## src/rtl/ahb_input_stage.sv

```systemverilog
// AHB-Lite master-side address-phase holding stage.
// Holds a refused address phase and stalls the master until accepted.
module ahb_input_stage #(
  parameter int AW = 32,
  parameter int PW = 4
) (
  input  logic          clk,
  input  logic          rst_n,
  input  logic          hsel_m,
  input  logic [AW-1:0] haddr_m,
  input  logic [1:0]    htrans_m,
  input  logic          hwrite_m,
  input  logic [2:0]    hsize_m,
  input  logic [2:0]    hburst_m,
  input  logic [PW-1:0] hprot_m,
  input  logic          hready_m,
  output logic          hreadyout_m,
  output logic          hresp_m,
  output logic [AW-1:0] haddr_s,
  output logic [1:0]    htrans_s,
  output logic          hwrite_s,
  output logic [2:0]    hsize_s,
  output logic [2:0]    hburst_s,
  output logic [PW-1:0] hprot_s,
  input  logic          s_addr_ack,
  input  logic          hready_s,
  input  logic          hresp_s
);

  logic          r_pend;
  logic          r_dphase;
  logic [AW-1:0] r_haddr;
  logic [1:0]    r_htrans;
  logic          r_hwrite;
  logic [2:0]    r_hsize;
  logic [2:0]    r_hburst;
  logic [PW-1:0] r_hprot;

  logic w_av;
  logic w_acc;
  logic w_cap;

  assign w_av  = hsel_m & htrans_m[1] & hready_m;
  assign w_acc = s_addr_ack & (r_pend | w_av);
  // a new phase arriving while one is held is ignored
  assign w_cap = w_av & ~s_addr_ack & ~r_pend;

  // capture refused address phase; release once downstream takes it
  always_ff @(posedge clk or negedge rst_n) begin
    if (!rst_n) begin
      r_pend   <= 1'b0;
      r_haddr  <= '0;
      r_htrans <= 2'b00;
      r_hwrite <= 1'b0;
      r_hsize  <= 3'd0;
      r_hburst <= 3'd0;
      r_hprot  <= '0;
    end else if (w_cap) begin
      r_pend   <= 1'b1;
      r_haddr  <= haddr_m;
      r_htrans <= htrans_m;
      r_hwrite <= hwrite_m;
      r_hsize  <= hsize_m;
      r_hburst <= hburst_m;
      r_hprot  <= hprot_m;
    end else if (r_pend && s_addr_ack) begin
      r_pend   <= 1'b0;
    end
  end

  // data phase open from acceptance until downstream ready
  always_ff @(posedge clk or negedge rst_n) begin
    if (!rst_n) begin
      r_dphase <= 1'b0;
    end else if (w_acc) begin
      r_dphase <= 1'b1;
    end else if (hready_s) begin
      r_dphase <= 1'b0;
    end
  end

  // downstream mux and master-side response
  always_comb begin
    haddr_s     = haddr_m;
    htrans_s    = w_av ? htrans_m : 2'b00;
    hwrite_s    = hwrite_m;
    hsize_s     = hsize_m;
    hburst_s    = hburst_m;
    hprot_s     = hprot_m;
    hreadyout_m = 1'b1;
    hresp_m     = 1'b0;
    if (r_pend) begin
      haddr_s     = r_haddr;
      htrans_s    = r_htrans;
      hwrite_s    = r_hwrite;
      hsize_s     = r_hsize;
      hburst_s    = r_hburst;
      hprot_s     = r_hprot;
      hreadyout_m = 1'b0;
    end else if (r_dphase) begin
      hreadyout_m = hready_s;
      hresp_m     = hresp_s;
    end
  end

endmodule

```

## config.mk

```make
export PLATFORM = ihp-sg13g2
export DESIGN_NAME = ahb_input_stage
export DESIGN_NICKNAME = d
export VERILOG_FILES = /design/src/rtl/ahb_input_stage.sv
export SDC_FILE = /design/constraint.sdc
export NUM_CORES = 1
export LEC_CHECK = 0
export ABC_AREA = 0
export BUFFER_PORTS_ARGS = -buffer_cell sg13g2_buf_2
export CAP_MARGIN = 20
export CELL_PAD_IN_SITES_DETAIL_PLACEMENT = 1
export CELL_PAD_IN_SITES_GLOBAL_PLACEMENT = 1
export CORE_MARGIN = 24
export CORE_UTILIZATION = 41
export DETAILED_ROUTE_END_ITERATION = 10
export MAX_ROUTING_LAYER = Metal4
export PLACE_DENSITY = 0.88
export SYNTH_ARGS = -nofsm -noshare
export SYNTH_HDL_FRONTEND = slang
export SYNTH_SLANG_ARGS = --single-unit
```

## constraint.sdc

```tcl
create_clock -name clk -period 1.26 [get_ports clk]
set_input_delay 0.252 -clock clk [delete_from_list [all_inputs] [get_ports clk]]
set_output_delay 0.252 -clock clk [all_outputs]
set_load 0.005 [all_outputs]
```

==> results of run 1 <==
-- worst register-to-register path: stages (launching register included) --
cell	delay [ps]
dfrbpq_2	240
or3_1	120
buf_2	130
buf_2	170
mux2_2	210
-- cell families (layout without fill, tap and decap cells) --
logic type             after synthesis  after routing
AOI/OAI and AO/OA                    3              3
buffers and inverters               12            142
DFF                                 47             47
muxes                               87             87
and+or+nand+nor                     12             12
-- power by group through the flow --
stage                     clock network (mW)  registers [mW]  logic [mW]
after floorplan                            0            2.48       0.314
after global placement                     0            2.52       0.509
after detailed placement                   0            2.51       0.528
after CTS                              0.578            2.50       0.530
after global routing                   0.642            2.52       0.578
final                                  0.570            2.49       0.522
-- timing repair --
item / 4_1_cts / 5_1_grt
endpoints found under the setup margin: 33 / 27
gates resized for setup: 1 / 4
setup buffers: 0 / 3
-- sequential cells by signal, indices dropped and copies added, names as in the netlist --
signal	count
r_haddr	32
r_pend	1
r_hburst	3
r_hsize	3
r_hprot	4
r_hwrite	1
r_htrans	2
r_dphase	1
-- area by class of cell --
| cell class | count | area [sq um] |
|---|---|---|
| Fill cell | 629 | 4640 |
| Sequential cell | 47 | 2300 |
| Multi-Input combinational cell | 102 | 1720 |
| Timing Repair Buffer | 131 | 1200 |
| Clock buffer | 9 | 131 |
| Clock inverter | 1 | 5.44 |
| Inverter | 1 | 5.44 |
-- worst paths after layout --
path	from	endpoint	cells after the start
hold reg to reg	r_htrans[1]$_DFFE_PN0P_	r_htrans[1]$_DFFE_PN0P_	2
setup reg to reg	r_pend$_DFFE_PN0P_	r_haddr[13]$_DFFE_PN0P_	4
setup / recovery	r_pend$_DFFE_PN0P_	hburst_s[0]	3
max in group asynchronous	rst_n	r_haddr[0]$_DFFE_PN0P_	3
min in group asynchronous	rst_n	r_haddr[29]$_DFFE_PN0P_	1
hold / removal	s_addr_ack	r_pend$_DFFE_PN0P_	2
-- cells in the final DEF (no fill, tap or decap) --
cell type / netlist / final
a21o_1: 1 / 1
nand2_1: 3 / 3
mux2_1: 82 / 82
buf_1: 6 / 21
nor2b_1: 2 / 2
a21oi_1: 1 / 1
mux2_2: 5 / 5
buf_4: 0 / 10
nor2_1: 3 / 3
dfrbpq_1: 47 / 46
nand2b_1: 2 / 2
dfrbpq_2: 0 / 1
buf_2: 0 / 106
or3_1: 1 / 1
nand3_1: 1 / 1
inv_1: 1 / 2
buf_8: 1 / 3
o21ai_1: 1 / 1
-- routing by layer --
| metal | vias to the layer above | GRT usage | part of all wire |
|---|---|---|---|
| Metal1 | 875 | - | - |
| Metal2 | 680 | 0.140 | 0.56 |
| Metal5 | - | - | 0 |
| Metal3 | 2 | 0.0887 | 0.44 |
| Metal4 | 0 | 0 | 0.0017 |
==> metrics, run 1 <==
CTS tree done; CTS buffer count 9; endpoints failing hold 0; total global-route track usage 0.0772; Metal4 WL post-DR 15 um; Die X 150 um; Row Count 26; final worst slack 77.1 ps; full die area 22500 sq um; Metal2 WL 4990 um; portion of netlist area occupied by mux cells 0.371; Yosys top cell area share 0.538; CTS max path bufs 2; Peak VDD IR 4.08 mV; num ports 99; Int Power 3.01 mW; share of cells above drive strength 1 0.430; syn_area_per_cell 26.6 sq um; Crit. End Element primary output; Worst EP arrival 930 ps; synthesis-to-layout area growth 25.5%; Syn Std Cell Area 4280 sq um; global-route wire length before repair 13400 um; antenna violations before repair 0; Final Util 0.536; initial DRC count 54; Buffers on Ports 98; Fin Setup TNS 0 ps; max-slew violations 0; Critical Path Source Type flip-flop; PD cells 668 nW/um^2; Synth area leader dfrbpq_1; Final setup viols 0; top_reg_cell synth dfrbpq_1; hold_buf cts 0; vias in the first global route 1884; compound-cell area share of the yosys netlist 0.00721; vias 1557; die height 150 um; WL Metal3 3920 um; YS warnings 1; post-synthesis instance total 161; Clock power frac 0.159; Tap Count 0; Post-DP HPWL 7580 um; Slew HR 0.914; wire length per cell 30.7 um; most common cell in the netlist mux2_1; post-route design area 5370 sq um; Switching Share 0.161; Diodes inserted 0; final period utilization 0.939; Slowest-stage cell, CP dfrbpq_2; largest net degree at the start of global routing 9; core area 10000 sq um; Seq pwr share 0.696; ranking of synthesized cells by area dfrbpq_1, mux2_1, buf_16; run status complete, no violations; CTS root buffer buf_4; WHS 159 ps; Area after DPL 5180 sq um; P_sw 0.578 mW; Clk Latency, worst-skew pair 230 ps; commonest cells in the synthesized netlist mux2_1, dfrbpq_1, buf_1, mux2_2, buf_16; fin nets 344; reg-to-reg setup timing slack 280 ps; WL final 8930 um; grt total ovfl 0; placed cells 278; Fmax 845 MHz; H-tree depth 3; Lkg Pwr 303 nW; Vias/cell 5.35; Pre-antenna DRT Iters 3; Placement Setup Slack 112 ps; class of the worst hold path input pin to flip-flop; fin crit period 1180 ps; sequential area share after synthesis 0.538; Req. time, crit path 1010 ps; Max stage delay on crit path 240 ps; worst path buffer plus inverter count 2; Post-route DRC 0; max-cap viol count 0; max-fanout violation count 0; combinational group share of total power 0.146; gpl congestion 0.653; ANT nets after route 0; Synth Net Count 213; Clock Sinks 47; clock transition at the registers of the reported paths 40 ps; kind of critical path flip-flop to primary output; simple-gate portion of the synthesized area 0.0238; unrepaired setup endpoints after global routing true; clk_skew 1.95 ps; Synth Register Bits 47; worst slew pin tran 215 ps; main combinational cell family by area after synthesis multiplexers; Starting Density 0.428; Synth cell types 16; CP max FO 7; xor and xnor area share after synthesis 0; Non-Filler Instances 291; delay-heaviest family, CP buffers and inverters; worst path cell trace buf_1 -> mux2_1 -> buf_2; Pwr Total 3.59 mW
Power figures use the tool's default switching activity.
==> run 2: changes to the inputs <==
- CELL_PAD_IN_SITES_DETAIL_PLACEMENT: 1 -> 0
==> run 2 against run 1 <==
Against the previous run:
- sequential share of layout area about the same
- clock power fell by 1%
- cell area barely moved
==> metrics, run 2 (synthesis results as in run 1) <==
Peak VDD IR 8.13 mV (+99%); full die area 22500 sq um (unchanged); CTS max path bufs 2 (unchanged); Final setup viols 0 (unchanged); Buffers on Ports 98 (unchanged); wire length per cell 28.1 um (-8.6%); Req. time, crit path 1010 ps (about the same); CTS buffer count 9 (unchanged); worst hold stages 2 (unchanged); crit path launch r_pend$_DFFE_PN0P_; vias in the first global route 1874 (-0.53%); Clock Sinks 47 (unchanged); largest net degree at the start of global routing 9 (unchanged); grt total ovfl 0 (unchanged); Tap Count 0 (unchanged); total global-route track usage 0.0697 (-0.00751); hold path start s_addr_ack; Fmax 856 MHz (+1.3%); fin crit period 1170 ps (-14.9 ps); ANT nets after route 0 (unchanged); core area 10000 sq um (unchanged); Slew HR 0.911 (-0.00300); Die X 150 um (unchanged); clock transition at the registers of the reported paths 40 ps (about the same); PD cells 665 nW/um^2 (-0.47%); max-fanout violation count 0 (unchanged); Lkg Pwr 329 nW (+8.8%); share of cells above drive strength 1 0.433 (+0.00344); CTS root buffer buf_4; most common cell after layout, fill and taps aside buf_2; Max stage delay on crit path 240 ps (about the same); Starting Density 0.428 (unchanged); global-route wire length before repair 12200 um (-9.0%); Slowest-stage cell, CP dfrbpq_2; WL final 8170 um (-8.6%); run status complete, no violations; vias 1538 (-1.2%); unrepaired setup endpoints after global routing false; class of the worst hold path input pin to flip-flop; CTS tree done; Largest Register r_haddr; placed cells 278 (unchanged); Post-route DRC 0 (unchanged); Critical Path End haddr_s[23]; Metal2 WL 4190 um (-16%); reg-to-reg setup timing slack 280 ps (about the same); WP depth 4 (+1); Non-Filler Instances 291 (unchanged); Clk Latency, worst-skew pair 230 ps (about the same); worst path buffer plus inverter count 3 (+1); num ports 99 (unchanged); Critical Path Source Type flip-flop; die height 150 um (unchanged); Post-DP HPWL 6920 um (-8.7%); max-cap viol count 0 (unchanged); reg-to-reg endpoint r_haddr[9]$_DFFE_PN0P_; Metal4 WL post-DR 0 um (-100%); delay-heaviest family, CP buffers and inverters; Pwr Total 3.57 mW (-0.44%); worst path cell trace buf_8 -> buf_1 -> mux2_1 -> buf_2; Pre-antenna DRT Iters 3 (unchanged); Worst EP arrival 920 ps (about the same); commonest cells after routing, fill and taps aside buf_2, mux2_1, dfrbpq_1; Largest regs r_haddr (32), r_hprot (4); Placement Setup Slack 116 ps (+3.89 ps); kind of critical path flip-flop to primary output; max-slew violations 0 (unchanged); Row Count 26 (unchanged); initial DRC count 44 (-19%); worst slew pin tran 223 ps (+7.53 ps); Crit. End Element primary output; Worst R2R Start r_pend$_DFFE_PN0P_; final period utilization 0.927 (-0.0118); sequential cell area 2300 sq um (unchanged); # fillers 543 (-14%); gpl congestion 0.653 (unchanged); Vias/cell 5.29 (-1.2%); final worst slack 92.0 ps (+14.9 ps); fin nets 344 (unchanged); synthesis-to-layout area growth 25.5% (about the same); WL Metal3 3980 um (+1.4%); area of the multi-input gates 1720 sq um (unchanged); CP max FO 7 (unchanged); Diodes inserted 0 (unchanged); endpoints failing hold 0 (unchanged); Fin Setup TNS 0 ps (unchanged); H-tree depth 3 (unchanged); clk_skew 4.27 ps (+2.32 ps); max reg flops 32 (unchanged); r2r worst-path depth 4 (unchanged); antenna violations before repair 0 (unchanged)
run 2: cell count changes in the layout (fill, tap and decap cells not counted):
cell and delta:
buf_1 -1, buf_2 +1
run 2: cell type report:
type,instances,area share
Sequential cell,47,0.429
Multi-Input combinational cell,102,0.320
Timing Repair Buffer,131,0.224
Clock buffer,9,0.0243
Clock inverter,1,0.00101
Inverter,1,0.00101
run 2: repair_timing:
action | 4_1_cts | 5_1_grt
setup buffers | 0 | 3
endpoints found under the setup margin | 30 | 24
hold buffers | 0 | 0
gates resized for setup | 1 | 5
run 2: where the power goes:
group	internal, mW	switching (mW)
Clock	0.265	0.299
Sequential	2.39	0.102
Combinational	0.355	0.161
run 2: how the worst min path moves through the flow:
stage	to	slack, ps
finish	r_pend$_DFFE_PN0P_	170
global route	r_pend$_DFFE_PN0P_	150
CTS	r_pend$_DFFE_PN0P_	150
detailed placement	r_htrans[1]$_DFFE_PN0P_	280
global placement	r_htrans[1]$_DFFE_PN0P_	280
floorplan	r_htrans[1]$_DFFE_PN0P_	260
run 2: per-layer routing:
metal,part of all wire,global-route usage
Metal2,0.51,0.116
Metal4,0,0
Metal5,0,-
Metal3,0.49,0.0881
run 2: worst reg2reg max path, stage delays in order, from the launching register on:
cell,delay (ps)
dfrbpq_2,240
or3_1,120
buf_2,130
buf_2,170
mux2_2,210
run 2: metrics by stage:
step	util	instance area, sq um	hold WS (ps)
2_1_floorplan	-	4280	260
3_3_place_gp	0.518	5180	279
3_5_place_dp	0.518	5180	283
4_1_cts	0.532	5320	155
5_1_grt	0.537	5370	150
6_report	0.537	5370	166
==> run 3: changes to the inputs <==
- RECOVER_POWER: not set -> 100
==> run 3 against run 2 <==
Against the previous run:
- sequential power about the same
- routed wire length down 0.67%
- critical path depth unchanged
- utilization down 0.96 points
- non-clock buffer count unchanged
- total power down 0.77%
- sequential share of layout area up 0.78 points
- clock skew about the same
- flip-flop and latch count unchanged
==> metrics, run 3 (synthesis results as in run 1) <==
Fmax 858 MHz (+0.26%); max reg flops 32 (unchanged); Starting Density 0.428 (unchanged); max-fanout violation count 0 (unchanged); Die X 150 um (unchanged); Lkg Pwr 331 nW (+0.44%); Peak VDD IR 7.66 mV (-5.7%); H-tree depth 3 (unchanged); Worst EP arrival 910 ps (about the same); Buffers on Ports 98 (unchanged); Int Power 2.98 mW (-0.80%); core area 10000 sq um (unchanged); full die area 22500 sq um (unchanged); Post-route DRC 0 (unchanged); Clock Sinks 47 (unchanged); wire length per cell 27.9 um (-0.67%); WL final 8110 um (-0.67%); CP max FO 7 (unchanged); commonest cells after routing, fill and taps aside mux2_1, buf_1, buf_2; Post-DP HPWL 6920 um (unchanged); Tap Count 0 (unchanged); antenna violations before repair 0 (unchanged); r2r worst-path depth 4 (unchanged); Req. time, crit path 1010 ps (about the same); total global-route track usage 0.0697 (unchanged); grt total ovfl 0 (unchanged); vias in the first global route 1874 (unchanged); fin nets 344 (unchanged); Crit. End Element primary output; gpl congestion 0.653 (unchanged); unrepaired setup endpoints after global routing false; Slew HR 0.911 (about the same); CTS tree done; Largest regs r_haddr (32), r_hprot (4); clk_skew 4.23 ps (-0.0398 ps); Vias/cell 5.29 (about the same); num ports 99 (unchanged); die height 150 um (unchanged); final period utilization 0.925 (-0.00242); ANT nets after route 0 (unchanged); Critical Path Source Type flip-flop; P_sw 0.559 mW (-0.63%); combinational group share of total power 0.138 (-0.006); reg-to-reg setup timing slack 150 ps (-130 ps); class of the worst hold path input pin to flip-flop; Row Count 26 (unchanged); clock transition at the registers of the reported paths 40 ps (about the same); hold path start s_addr_ack; Clk Latency, worst-skew pair 230 ps (about the same); worst hold path endpoint r_pend$_DFFE_PN0P_; synthesis-to-layout area growth 23.2%; endpoints failing hold 0 (unchanged); CTS buffer count 9 (unchanged); Worst R2R Start r_pend$_DFFE_PN0P_; Clock power frac 0.159 (about the same); PD cells 672 nW/um^2 (+1.0%); initial DRC count 49 (+11%); run status complete, no violations; worst hold stages 2 (unchanged); share of cells above drive strength 1 0.261 (-0.172); global-route wire length before repair 12200 um (unchanged); Switching Share 0.158 (+0.000231); Largest Register r_haddr; max-slew violations 0 (unchanged); # fillers 556 (+2.4%); worst slew pin tran 223 ps (+0.296 ps); Pre-antenna DRT Iters 3 (unchanged); most common cell after layout, fill and taps aside mux2_1; Final setup viols 0 (unchanged); max-cap viol count 0 (unchanged); WHS 167 ps (+0.819 ps); CTS root buffer buf_4; kind of critical path flip-flop to primary output; fin crit period 1160 ps (-3.05 ps); largest net degree at the start of global routing 9 (unchanged); Diodes inserted 0 (unchanged); CTS max path bufs 2 (unchanged); Seq pwr share 0.703 (+0.005); vias 1539 (+0.065%); reg-to-reg endpoint r_haddr[9]$_DFFE_PN0P_; Fin Setup TNS 0 ps (unchanged)
-- run 3: changes by cell type in the layout (fill, tap and decap cells not counted) --
cell	previous run	this run
buf_1	20	70
buf_2	107	58
buf_4	10	9
-- run 3: cell type report --
cell class	instances	area [sq um]	area share
multi-input cells	102	1720	0.326
inverters	1	5.44	0.00103
repair buffers	131	1100	0.210
flip-flops and latches	47	2300	0.437
clock buffers	9	131	0.0248
clock inverters	1	5.44	0.00103
-- run 3: how the worst max path moves through the flow --
stage	from	endpoint	slack, ps	depth (start not counted)
after global placement	hsel_m	r_haddr[10]$_DFFE_PN0P_	160	6
after global routing	r_pend$_DFFE_PN0P_	haddr_s[23]	10	4
after detailed placement	hsel_m	r_haddr[13]$_DFFE_PN0P_	120	6
final	r_pend$_DFFE_PN0P_	htrans_s[0]	100	4
after CTS	r_pend$_DFFE_PN0P_	haddr_s[13]	30	4
after floorplan	hsel_m	r_htrans[0]$_DFFE_PN0P_	290	5
-- run 3: metrics by stage --
step | total power, mW | util | instance area, sq um | setup slack (ps) | std cells
final | 3.54 | 0.527 | 5270 | 95.0 | 291
after global routing | 3.70 | 0.527 | 5270 | 9.60 | 291
after CTS | 3.59 | 0.532 | 5320 | 27.1 | 288
after detailed placement | 3.03 | 0.518 | 5180 | 116 | 278
after global placement | 3.02 | 0.518 | 5180 | 162 | 278
after floorplan | 2.79 | - | 4280 | 293 | 161
-- run 3: worst max-delay path, stage by stage, from the launching register on --
cell      delay [ps]
dfrbpq_2         230
buf_1            140
nand2b_1         110
o21ai_1          100
buf_1            110
-- run 3: repair_timing --
item,in CTS,in global routing
pin swaps,0,0
cloned,0,0
gates resized for setup,1,5
hold buffers,0,0
setup buffers,0,3
endpoints found under the setup margin,30,24
-- run 3: metal layers --
layer   global-route usage  part of all wire  vias to the layer above  wire length, um
Metal2               0.116              0.51                      666             4150
Metal4                   0                 0                        0                0
Metal3              0.0881              0.49                        0             3960
Metal5                   -                 0                        -                0
Metal1                   -                 -                      873                -
-- run 3: power groups by stage --
stage / sequential (mW) / combinational [mW] / clock [mW]
2_1_floorplan: 2.48 / 0.314 / 0
3_3_place_gp: 2.52 / 0.509 / 0
3_5_place_dp: 2.51 / 0.521 / 0
4_1_cts: 2.49 / 0.521 / 0.577
5_1_grt: 2.52 / 0.546 / 0.632
6_report: 2.49 / 0.489 / 0.563
